**config.mk**
```make
export PLATFORM = asap7
export DESIGN_NAME = branch_resolve_ctrl
export DESIGN_NICKNAME = d
export VERILOG_FILES = /design/src/rtl/branch_resolve_ctrl.sv
export SDC_FILE = /design/constraint.sdc
export NUM_CORES = 1
export LEC_CHECK = 0
export BUFFER_PORTS_ARGS = -buffer_cell BUFx4_ASAP7_75t_R
export CAP_MARGIN = 15
export CELL_PAD_IN_SITES_DETAIL_PLACEMENT = 0
export CELL_PAD_IN_SITES_GLOBAL_PLACEMENT = 2
export CORE_ASPECT_RATIO = 2
export CORE_UTILIZATION = 35
export CORNER = WC
export DETAILED_ROUTE_END_ITERATION = 6
export GPL_ROUTABILITY_DRIVEN = 0
export PLACE_DENSITY_LB_ADDON = 0.1
export SYNTH_ARGS = -nofsm -noshare
export SYNTH_HDL_FRONTEND = slang
export SYNTH_SLANG_ARGS = --single-unit
```
**constraint.sdc**
```tcl
# times in ps, capacitances in fF
create_clock -name clk -period 450 [get_ports clk]
set_clock_uncertainty 15 [all_clocks]
set_input_delay 112.5 -clock clk [delete_from_list [all_inputs] [get_ports clk]]
set_output_delay 112.5 -clock clk [all_outputs]
set_load 0.5 [all_outputs]
```
**src/rtl/branch_resolve_ctrl.sv**
```systemverilog
// -----------------------------------------------------------------------------
// branch_resolve_ctrl
//
// Tracks predicted branches from fetch to execute resolution. Each branch the
// IF stage issues is pushed into an in-order circular queue holding its PC,
// its prediction, and the PC to use if the prediction turns out to be wrong.
// When EX resolves the oldest branch, the head is popped, the 2-bit predictor
// is told the real outcome one cycle later, and on a mispredict the pipeline
// is flushed for FLUSH_CYC cycles while the PC mux is redirected.
//
// Parameters
//   DEPTH      in-flight branch queue entries (power of 2, 2..16)
//   FLUSH_CYC  cycles flush stays high after a mispredict (1..7)
//   CNT_W      width of the saturating mispredict counter
//
// Ports
//   clk          rising-edge clock
//   reset        synchronous active-high reset
//   if_valid     IF holds a branch this cycle (push request)
//   if_pc        PC of that branch
//   if_pred      predicted direction (1 = taken)
//   if_alt_pc    PC to fetch if the prediction is wrong
//   ex_valid     EX resolved the oldest in-flight branch
//   ex_taken     actual direction of that branch
//   upd_en       one-cycle predictor update strobe
//   upd_pc       PC used to index the predictor on update
//   upd_actual   actual outcome handed to the predictor
//   flush        kill younger instructions in IF/ID/EX
//   redirect_pc  PC to load while flush is high (held afterwards)
//   full         queue full, IF must stall branch issue
//   count        queue occupancy
//   mispred_cnt  saturating mispredict count
//   err          sticky protocol error (pop on empty / push while full)
// -----------------------------------------------------------------------------
module branch_resolve_ctrl #(
  parameter int DEPTH     = 4,
  parameter int FLUSH_CYC = 2,
  parameter int CNT_W     = 16
) (
  input  logic                     clk,
  input  logic                     reset,
  input  logic                     if_valid,
  input  logic [31:0]              if_pc,
  input  logic                     if_pred,
  input  logic [31:0]              if_alt_pc,
  input  logic                     ex_valid,
  input  logic                     ex_taken,
  output logic                     upd_en,
  output logic [31:0]              upd_pc,
  output logic                     upd_actual,
  output logic                     flush,
  output logic [31:0]              redirect_pc,
  output logic                     full,
  output logic [$clog2(DEPTH):0]   count,
  output logic [CNT_W-1:0]         mispred_cnt,
  output logic                     err
);

  localparam int PTR_W = $clog2(DEPTH);
  localparam int OCC_W = PTR_W + 1;

  localparam logic [OCC_W-1:0] DEPTH_C  = OCC_W'(DEPTH);
  localparam logic [OCC_W-1:0] OCC_ZERO = {OCC_W{1'b0}};
  localparam logic [OCC_W-1:0] OCC_ONE  = OCC_W'(1);
  localparam logic [PTR_W-1:0] PTR_ZERO = {PTR_W{1'b0}};
  localparam logic [PTR_W-1:0] PTR_ONE  = PTR_W'(1);
  localparam logic [2:0]       REC_INIT = 3'(FLUSH_CYC - 1);
  localparam logic [CNT_W-1:0] CNT_MAX  = {CNT_W{1'b1}};
  localparam logic [CNT_W-1:0] CNT_ONE  = CNT_W'(1);

  typedef enum logic {
    RUN     = 1'b0,
    RECOVER = 1'b1
  } state_t;

  // Queue storage. Not reset: occupancy and pointers decide what is valid.
  logic [31:0] q_pc_r   [DEPTH];
  logic        q_pred_r [DEPTH];
  logic [31:0] q_alt_r  [DEPTH];

  state_t           state_r, state_s;
  logic [2:0]       rec_cnt_r, rec_cnt_s;
  logic [PTR_W-1:0] wr_ptr_r, wr_ptr_s;
  logic [PTR_W-1:0] rd_ptr_r, rd_ptr_s;
  logic [OCC_W-1:0] count_r, count_s;
  logic             full_r, full_s;
  logic             upd_en_r, upd_en_s;
  logic [31:0]      upd_pc_r, upd_pc_s;
  logic             upd_actual_r, upd_actual_s;
  logic             flush_r, flush_s;
  logic [31:0]      redirect_pc_r, redirect_pc_s;
  logic [CNT_W-1:0] mispred_cnt_r, mispred_cnt_s;
  logic             err_r, err_s;

  logic             push_s;
  logic             pop_s;
  logic             mispred_s;
  logic             err_set_s;
  logic [31:0]      head_pc_s;
  logic             head_pred_s;
  logic [31:0]      head_alt_s;

  // Head-of-queue view for the branch EX is resolving.
  always_comb begin
    head_pc_s   = q_pc_r[rd_ptr_r];
    head_pred_s = q_pred_r[rd_ptr_r];
    head_alt_s  = q_alt_r[rd_ptr_r];
  end

  // Qualified queue events; everything is ignored while recovering.
  // full_r is the pre-edge value, so a push while full is dropped even if a
  // pop frees a slot on the same edge.
  always_comb begin
    if (state_r == RUN) begin
      push_s    = if_valid && !full_r;
      pop_s     = ex_valid && (count_r != OCC_ZERO);
      mispred_s = ex_valid && (count_r != OCC_ZERO) && (ex_taken != head_pred_s);
      err_set_s = (if_valid && full_r) || (ex_valid && (count_r == OCC_ZERO));
    end else begin
      push_s    = 1'b0;
      pop_s     = 1'b0;
      mispred_s = 1'b0;
      err_set_s = 1'b0;
    end
  end

  // Next-state and next-output logic for the RUN/RECOVER controller.
  always_comb begin
    state_s       = state_r;
    rec_cnt_s     = rec_cnt_r;
    wr_ptr_s      = wr_ptr_r;
    rd_ptr_s      = rd_ptr_r;
    count_s       = count_r;
    upd_en_s      = 1'b0;
    upd_pc_s      = upd_pc_r;
    upd_actual_s  = upd_actual_r;
    flush_s       = flush_r;
    redirect_pc_s = redirect_pc_r;
    mispred_cnt_s = mispred_cnt_r;
    err_s         = err_r | err_set_s;

    case (state_r)
      RUN: begin
        // The predictor is trained on every resolved branch, mispredicted
        // or not.
        if (pop_s) begin
          upd_en_s     = 1'b1;
          upd_pc_s     = head_pc_s;
          upd_actual_s = ex_taken;
        end else begin
          upd_en_s     = 1'b0;
        end

        if (mispred_s) begin
          // Every younger queued branch (and any same-cycle push) is on the
          // wrong path, so the whole queue is discarded.
          flush_s       = 1'b1;
          redirect_pc_s = head_alt_s;
          wr_ptr_s      = PTR_ZERO;
          rd_ptr_s      = PTR_ZERO;
          count_s       = OCC_ZERO;
          state_s       = RECOVER;
          rec_cnt_s     = REC_INIT;
          if (mispred_cnt_r != CNT_MAX) begin
            mispred_cnt_s = mispred_cnt_r + CNT_ONE;
          end else begin
            mispred_cnt_s = mispred_cnt_r;
          end
        end else begin
          if (push_s) begin
            wr_ptr_s = wr_ptr_r + PTR_ONE;
          end else begin
            wr_ptr_s = wr_ptr_r;
          end
          if (pop_s) begin
            rd_ptr_s = rd_ptr_r + PTR_ONE;
          end else begin
            rd_ptr_s = rd_ptr_r;
          end
          case ({push_s, pop_s})
            2'b10:   count_s = count_r + OCC_ONE;
            2'b01:   count_s = count_r - OCC_ONE;
            default: count_s = count_r;
          endcase
        end
      end

      RECOVER: begin
        // flush was raised on the mispredict edge; holding it through a
        // counter that starts at FLUSH_CYC-1 gives FLUSH_CYC cycles total.
        if (rec_cnt_r == 3'd0) begin
          flush_s = 1'b0;
          state_s = RUN;
        end else begin
          rec_cnt_s = rec_cnt_r - 3'd1;
        end
      end

      default: begin
        state_s = RUN;
        flush_s = 1'b0;
      end
    endcase

    full_s = (count_s == DEPTH_C);
  end

  // Controller, occupancy and output registers.
  always_ff @(posedge clk) begin
    if (reset) begin
      state_r       <= RUN;
      rec_cnt_r     <= 3'd0;
      wr_ptr_r      <= PTR_ZERO;
      rd_ptr_r      <= PTR_ZERO;
      count_r       <= OCC_ZERO;
      full_r        <= 1'b0;
      upd_en_r      <= 1'b0;
      upd_pc_r      <= 32'd0;
      upd_actual_r  <= 1'b0;
      flush_r       <= 1'b0;
      redirect_pc_r <= 32'd0;
      mispred_cnt_r <= {CNT_W{1'b0}};
      err_r         <= 1'b0;
    end else begin
      state_r       <= state_s;
      rec_cnt_r     <= rec_cnt_s;
      wr_ptr_r      <= wr_ptr_s;
      rd_ptr_r      <= rd_ptr_s;
      count_r       <= count_s;
      full_r        <= full_s;
      upd_en_r      <= upd_en_s;
      upd_pc_r      <= upd_pc_s;
      upd_actual_r  <= upd_actual_s;
      flush_r       <= flush_s;
      redirect_pc_r <= redirect_pc_s;
      mispred_cnt_r <= mispred_cnt_s;
      err_r         <= err_s;
    end
  end

  // Queue entry write at the tail on an accepted push.
  always_ff @(posedge clk) begin
    if (push_s && !reset) begin
      q_pc_r[wr_ptr_r]   <= if_pc;
      q_pred_r[wr_ptr_r] <= if_pred;
      q_alt_r[wr_ptr_r]  <= if_alt_pc;
    end
  end

  assign upd_en      = upd_en_r;
  assign upd_pc      = upd_pc_r;
  assign upd_actual  = upd_actual_r;
  assign flush       = flush_r;
  assign redirect_pc = redirect_pc_r;
  assign full        = full_r;
  assign count       = count_r;
  assign mispred_cnt = mispred_cnt_r;
  assign err         = err_r;

endmodule

```
==> results of run 1 <==
==> per-layer routing <==
layer	up-vias	wire length, um	GRT usage [%]
M2	8043	2050	16.9
M1	6108	-	-
M5	0	116	1.62
M7	-	0	0
M6	0	0	0
M3	419	2530	17.0
M4	84	252	1.56
==> kinds of logic after synthesis <==
family / share of synthesized area, %
fa+ha+maj: 0.0902
compound gates: 22.1
xor+xnor: 0.355
simple gates: 20.4
flops: 46.2
buf+inv: 10.9
==> what timing repair did <==
item / CTS / global route
setup buffers: 2 / 8
setup endpoints to repair: 44 / 131
pin swaps: 16 / 21
cloned: 0 / 3
gates resized for setup: 11 / 24
==> worst max-delay path by stage <==
stage                              start        endpoint  slack, ps  depth (start not counted)
after floorplan           mispred_cnt[2]  mispred_cnt[1]        -50                          7
after detailed placement        if_valid            full        -54                          9
after global placement          if_valid            full        -58                          9
after CTS                       register     rd_ptr_r[1]        -14                          7
final                           register     rd_ptr_r[1]        -17                          7
after global routing            register     rd_ptr_r[1]        -35                          7
==> cells in the final DEF (no fill, tap or decap), types with 2 or more instances in the layout <==
cell / count
AO21x1: 271
AND3x1: 14
BUFx5: 4
OA21x2: 9
AND3x2: 4
BUFx3: 35
BUFx4f: 3
BUFx8: 3
OA211x2: 202
INVx3: 5
AND4x1: 6
BUFx6f: 55
AOI211x1: 3
BUFx10: 5
OR5x1: 3
DFFHQNx1: 356
NAND2x1: 140
OR2x2: 2
OR4x1: 6
BUFx4: 157
OAI21x1: 6
XNOR2x2: 5
INVx2: 4
OR3x1: 74
INVx1: 223
NOR2x1: 265
BUFx16f: 18
AND2x2: 5
BUFx2: 59
AOI21x1: 2
NOR3x1: 2
DFFHQNx3: 2
==> where the power goes <==
part           internal (mW)  switching, mW  total (mW)
Clock                  0.281          0.259       0.541
Sequential              1.39          0.227        1.62
Combinational          0.802          0.550        1.35
==> sequential cells by signal (all words and copies together) (netlist names), 2 cells and up, named ones only <==
name / flops
upd_pc: 32
q_pc_r: 128
rec_cnt_r: 3
rd_ptr_r: 2
q_alt_r: 128
redirect_pc: 32
wr_ptr_r: 2
mispred_cnt: 16
q_pred_r: 4
count: 3
==> stage by stage <==
step | cell area, um2 | worst slack, ps
floorplan | 227 | -50.0
global placement | 250 | -58.3
detailed placement | 250 | -54.1
CTS | 259 | -13.5
global route | 260 | -34.7
finish | 260 | -16.8
==> synth_stat cells <==
cell	count	area share (%)
DFFHQNx1	358	46
AO21x1	271	10
NOR2x1	266	10
INVx1	229	4.4
OA211x2	202	10
BUFx2	198	6.4
NAND2x1	140	5.4
OR3x1	74	2.9
AND3x1	17	0.66
OA21x2	9	0.41
AND4x1	6	0.27
OAI21x1	6	0.31
OR4x1	6	0.27
AND2x2	5	0.19
XNOR2x2	5	0.35
AOI211x1	3	0.23
OR5x1	3	0.15
AOI21x1	2	0.10
BUFx3	2	0.077
NOR3x1	2	0.14
OR2x2	2	0.077
AND3x2	1	0.045
AO22x1	1	0.058
FAx1	1	0.090
NAND3x1	1	0.071
OAI22x1	1	0.064
==> layout make-up <==
class                           instances  area (um2)
Fill cell                            3191         379
Inverter                              229        10.1
Clock buffer                           32        7.76
Sequential cell                       358         104
Clock inverter                          4       0.539
Timing Repair Buffer                  308        32.0
Multi-Input combinational cell       1025        97.6
Tap cell                              264        7.70
==> impl_metrics.yaml, run 1 <==
synthesis:
  synth_area_um2: 226
  ys_seq_elements: 358
  synth.net_count: 1882
  synth_area_per_cell_um2: 0.125
  synth-seq-area-share_pct: 46.2
  synth_cell_types: 26
  ys_warn_count: 1
  syn_inst: 1811
worst_setup_path:
  slowest_delay_ps: 99
  crit_family: "simple AND/OR/NAND/NOR gates"
  rrSetupSlack_ps: -17
  timing.rr.end: "rd_ptr_r[1]"
  path_cells: "NAND2x1 > OA211x2 > OR3x1 > NAND3x2 > BUFx6f > AND2x2 > AND3x1"
  cp-start-kind: "register"
  crit_type: "reg2reg"
  crit_slowest_cell: "DFFHQNx1"
  r2r_cells: 7
  crit_path_max_fanout: 12
  required_ps: 543
  path_buf_inv: 1
  worstSetupEndpointType: "register"
  crit_arrival_ps: 560
clocking:
  cts_buffers: 20
  cts_root_buffer: "BUFx8"
  ctsHoldBuffers: 0
  cts.sinks: 358
  clkTransAtPathRegs_ps: 26
  tritoncts: "built"
  cts_buffer_depth: 3
  h-tree-depth: 1
  worstSkewPairLatency_ps: 132
placement:
  dp_hpwl_um: 3450
  portBuffers: 157
  dp.cells: 2174
layout:
  finalNonFillerCells: 2220
  fin_util_pct: 40.7
  nets: 2013
  area_growth_pct: 15.1
  drive_gt1_share_pct: 29.8
  n_antenna_cell: 0
drt:
  totalWireLength_um: 4940
  vias: 14700
  drcViolationCount: 0
  viasPerCell: 6.60
  antenna_left: 0
  dr.pass1.iters: 4
  routedWlPerCell_um: 2.23
  drt_iter0_markers: 336
floorplan:
  die_width_um: 20.0
  io_pins: 158
  die_y_um: 38.0
  rows: 132
  fp.coreArea_um2: 639
  die_area_um2: 758
  initial_utilization_pct: 35.4
timing:
  hold_viol_final: 0
  setup_tns_ps: -315
  fmax_mhz: 2140
  drv_slew: 0
  fin_ws_ps: -16.8
  setup_viol: 38
  timing.hold.ws_ps: 12.5
  min_period_ps: 467
  rsz0062_at_grt: "true"
  finalCritPeriodShare_pct: 104
  maxSlewHeadroom_pct: 40.2
  worst_pin_slew_ps: 191
power_and_ir_drop:
  p_leak_nw: 3430
  powerDensity_nw_per_um2: 13500
  ir_drop_mv: 3.39
  power_mw: 3.52
global_route:
  grt_first_pass_wirelength_um: 7520
  overflow: 0
  grt_pass1_vias: 13900
  grt_max_degree: 65
  grt.total_usage_pct: 7.68
hold_path:
  hp-start: "if_alt_pc[9]"
  holdPathStages: 2
  holdCritPathClass: "in2reg"
  hold_end: "q_alt_r[1][9]"
job:
  cap_violations: 0
status:
  violations: "setup timing"
  status: "complete, but fails checks"
No activity file was read; power rests on OpenSTA's default activity.
==> run 2, diff against run 1 <==
- ABC_AREA: unset -> 1
- CORE_UTILIZATION: 35 -> 36
- SETUP_SLACK_MARGIN: unset -> 15.0
==> impl_metrics.yaml, run 2 <==
synthesis:
  synth.net_count: 1745
  synth-async-reset-ratio_pct: 0
  synth.most_common_cell: "AO21x1"
  synth_area_leaders: "DFFHQNx1, AO21x1, NOR2x1"
  synth_area_per_cell_um2: 0.133
  synthDominantCellAreaShare_pct: 46.9
  synth_area_um2: 223
  synth_cell_types: 29
  syn_inst: 1674
  ys_warn_count: 1
  synth_top_area_cell: "DFFHQNx1"
  ys_seq_elements: 358
  synth_ff_type: "DFFHQNx1"
  synth-seq-area-share_pct: 46.9
  synth_common_cells: "AO21x1, DFFHQNx1, NOR2x1"
clocking:
  cts.sinks: 358
  h-tree-depth: 1
  clkTransAtPathRegs_ps: 26
  cts_buffers: 20
  cts_buffer_depth: 3
  worstSkewPairLatency_ps: 131
  cts_root_buffer: "BUFx8"
  tritoncts: "built"
timing:
  worst_pin_slew_ps: 170
  rsz0062_at_grt: "true"
  setup_viol: 0
  setup_tns_ps: 0
  finalCritPeriodShare_pct: 99.9
  fin_ws_ps: 0.392
  fmax_mhz: 2220
  hold_viol_final: 0
  maxSlewHeadroom_pct: 46.9
  drv_slew: 0
  min_period_ps: 450
worst_setup_path:
  crit_type: "reg2reg"
  required_ps: 539
  worstSetupEndpointType: "register"
  cp-start-kind: "register"
  crit_arrival_ps: 539
  crit_path_max_fanout: 8
drt:
  dr.pass1.iters: 3
  antenna_left: 0
  drt_iter0_markers: 274
  routedWlPerCell_um: 2.45
  viasPerCell: 6.77
  m4_length_um: 312
  route.m3.wl_um: 2750
  vias: 14700
  drcViolationCount: 0
  totalWireLength_um: 5320
  m2_length_um: 2150
global_route:
  overflow: 0
  grt_max_degree: 43
  grt_first_pass_wirelength_um: 7950
  grt_pass1_vias: 14100
  grt.total_usage_pct: 8.62
power_and_ir_drop:
  ir_drop_mv: 3.89
  power_mw: 3.59
  powerDensity_nw_per_um2: 13300
  p_leak_nw: 3690
floorplan:
  initial_utilization_pct: 36.4
  io_pins: 158
  die_width_um: 19.6
  fp.coreArea_um2: 611
  rows: 129
  die_y_um: 37.2
  die_area_um2: 728
layout:
  mostFrequentLayoutCells: "AO21x1, DFFHQNx1, NOR2x1"
  drive_gt1_share_pct: 28.2
  design_area_um2: 271
  reg.largest.list: "q_alt_r x128, q_pc_r x128"
  nets: 1969
  n_fill_cell: 3066
  mostFrequentLayoutCell: "AO21x1"
  n_antenna_cell: 0
  finalNonFillerCells: 2170
  area_growth_pct: 21.7
placement:
  dp_slack_ps: -38.4
  dp.cells: 2078
  portBuffers: 157
  post_dp_cell_area_um2: 248
  dp_hpwl_um: 3420
status:
  status: "complete, no violations"
job:
  cap_violations: 0
hold_path:
  holdCritPathClass: "in2reg"
## run 2: cell types whose count changed in the layout (fill, tap and decap cells not counted), moves of 29 or more
cell      before  now
OA211x2      202    0
INVx1        223   82
AO21x1       271  394
OR3x1         74    3
OA21x2         9   71
AOI21x1        2   46
NOR2x2         1   34
AO32x1         0   32
AOI211x1       3   33
BUFx12f        1   30
## run 2: through the flow
stage          hold WS, ps  util (%)
2_1_floorplan         67.3         -
3_3_place_gp          70.4      40.7
3_5_place_dp          70.8      40.7
4_1_cts               6.55      43.3
5_1_grt               3.06      44.3
6_report              13.8      44.3
## run 2: layer usage
metal,share of wire (%),global-route usage [%],up-vias
M6,0,0,0
M3,52,18.9,505
M7,0,0,-
M5,2.2,1.67,0
M4,5.9,1.93,87
M1,-,-,5993
M2,40,19.1,8097
## run 2: kinds of logic after synthesis
group,after synthesis,share of synthesized area [%]
simple gates,490,19.9
fa+ha+maj,1,0.0917
xor+xnor,13,0.936
flops,358,46.9
compound gates,584,25.8
buf+inv,228,6.37
## run 2: cell type report
cell class                 count  area (um2)  share of cell area (%)
tap                          258        7.52                    2.78
clock buffer                  26        7.57                    2.79
sequential                   358         104                    38.6
inverter                     105        5.07                    1.87
multi-input combinational   1088         107                    39.6
clock inverter                10        1.37                   0.506
timing repair buffer         325        37.7                    13.9
## run 2: worst paths after layout
kind / startpoint / to / slack, ps / depth (start not counted)
hold / removal: if_alt_pc[10] / q_alt_r[0][10] / 14 / 2
setup / recovery: register / redirect_pc[5] / 0.4 / 9
setup reg to reg: register / redirect_pc[5] / 0.4 / 9
hold reg to reg: upd_pc[28] / upd_pc[28] / 70 / 1
## run 2: repair_timing
item                       in CTS  in global routing
gates resized for setup        96                100
setup buffers                  27                 16
gates cloned                    8                  5
hold buffers                    0                  0
setup endpoints to repair     333                237
pin swaps                      31                 18
## run 2: critical path, stage by stage, from the launching register on
cell,delay (ps)
DFFHQNx1,99
OA21x2,45
OA21x2,31
OAI21x1,28
NAND2x2,22
NOR2x2,34
BUFx6f,42
BUFx12f,29
OA21x2,36
OA21x2,31
## run 2: where the power goes
part	switching, mW	internal, mW	total, mW
registers	0.239	1.37	1.61
logic	0.609	0.807	1.42
clock network	0.272	0.290	0.563
total	1.12	2.47	3.59
==> run 3, diff against run 2 <==
- PLACE_DENSITY: unset -> 0.77
- PLACE_DENSITY_LB_ADDON: 0.1 -> unset
==> impl_metrics.yaml, run 3 (same netlist as run 2, synthesis figures left out) <==
drt:
  drcViolationCount: 0
  vias: 14700
  drt_iter0_markers: 267
  dr.pass1.iters: 4
  totalWireLength_um: 4980
  viasPerCell: 6.78
  antenna_left: 0
  routedWlPerCell_um: 2.29
timing:
  fin_ws_ps: -4.28
  worst_pin_slew_ps: 190
  fmax_mhz: 2200
  setup_tns_ps: -17.1
  finalCritPeriodShare_pct: 101
  timing.hold.ws_ps: 16.5
  hold_viol_final: 0
  maxSlewHeadroom_pct: 40.7
  setup_viol: 12
  rsz0062_at_grt: "true"
  drv_slew: 0
  min_period_ps: 454
worst_setup_path:
  crit_path_max_fanout: 6
  crit_arrival_ps: 543
  required_ps: 538
  cp-start-kind: "register"
  worstSetupEndpointType: "register"
  r2r_cells: 11
  crit_type: "reg2reg"
floorplan:
  initial_utilization_pct: 36.4
  fp.coreArea_um2: 611
  die_area_um2: 728
  die_y_um: 37.2
  die_width_um: 19.6
  rows: 129
  io_pins: 158
global_route:
  grt_pass1_vias: 14200
  overflow: 0
  grt_first_pass_wirelength_um: 7600
  grt.total_usage_pct: 8.07
  grt_max_degree: 36
placement:
  portBuffers: 157
  dp_hpwl_um: 3430
  dp_slack_ps: -31.8
  post_dp_cell_area_um2: 251
  dp.cells: 2100
clocking:
  h-tree-depth: 1
  cts_buffer_depth: 3
  ctsHoldBuffers: 0
  cts.sinks: 358
  worstSkewPairLatency_ps: 127
  tritoncts: "built"
  cts_buffers: 19
  clkTransAtPathRegs_ps: 26
  cts_root_buffer: "BUFx8"
hold_path:
  holdCritPathClass: "in2reg"
  holdPathStages: 2
power_and_ir_drop:
  ir_drop_mv: 3.09
  p_leak_nw: 3470
  power_mw: 3.48
  powerDensity_nw_per_um2: 13200
layout:
  area_growth_pct: 18.5
  design_area_um2: 264
  nets: 1973
  finalNonFillerCells: 2171
  fin_util_pct: 43.2
  drive_gt1_share_pct: 26.2
  n_antenna_cell: 0
  mostFrequentLayoutCells: "AO21x1, DFFHQNx1, NOR2x1"
  reg.largest.list: "q_alt_r x128, q_pc_r x128"
  mostFrequentLayoutCell: "AO21x1"
status:
  violations: "setup timing"
  status: "complete, but fails checks"
job:
  cap_violations: 0
## run 3: changes by cell type in the layout (fill, tap and decap cells not counted), sizes merged
cell | before | now
CKINVDC | 2 | 0
INV | 113 | 108
BUF | 351 | 359
## run 3: power by group
group,switching (mW),internal (mW),total [mW]
clock network,0.252,0.266,0.518
logic,0.583,0.771,1.36
registers,0.232,1.37,1.60
total,1.07,2.41,3.48
## run 3: what timing repair did
item | in CTS | in global routing
cloned | 1 | 4
gates resized for setup | 28 | 27
pin swaps | 25 | 15
setup endpoints to repair | 253 | 121
setup buffers | 22 | 12
## run 3: layout make-up
cell class | instances | area, um2
Inverter | 105 | 4.97
Clock inverter | 3 | 0.292
Sequential cell | 358 | 104
Tap cell | 258 | 7.52
Timing Repair Buffer | 330 | 34.4
Clock buffer | 29 | 7.32
Multi-Input combinational cell | 1088 | 105
Fill cell | 2973 | 347
## run 3: worst max-delay path, cell delays in order, from the launching register on
cell and delay, ps:
DFFHQNx1 100, OA21x2 49, OA21x2 31, OAI21x1 21, NAND2x1 20, NOR2x1 24
BUFx3 35, INVx4 16, AOI21x1 32, BUFx6f 47, NOR2x2 22, NOR2x2 16
## run 3: routing by layer
| layer | vias up | wire length (um) | part of all wire [%] | track usage [%] |
|---|---|---|---|---|
| M3 | 517 | 2640 | 53 | 18.4 |
| M5 | 0 | 148 | 3.0 | 1.96 |
| M4 | 94 | 311 | 6.2 | 1.61 |
| M7 | - | 0 | 0 | 0 |
| M1 | 5998 | - | - | - |
| M2 | 8101 | 1880 | 38 | 16.9 |
| M6 | 0 | 0 | 0 | 0 |
## run 3: worst paths after layout
| check | start | to | slack, ps |
|---|---|---|---|
| worst max-delay path | register | mispred_cnt[8] | -4 |
| worst min-delay path | if_alt_pc[2] | q_alt_r[1][2] | 17 |
| worst max register to register | register | mispred_cnt[8] | -4 |
| worst min register to register | upd_pc[9] | upd_pc[9] | 70 |
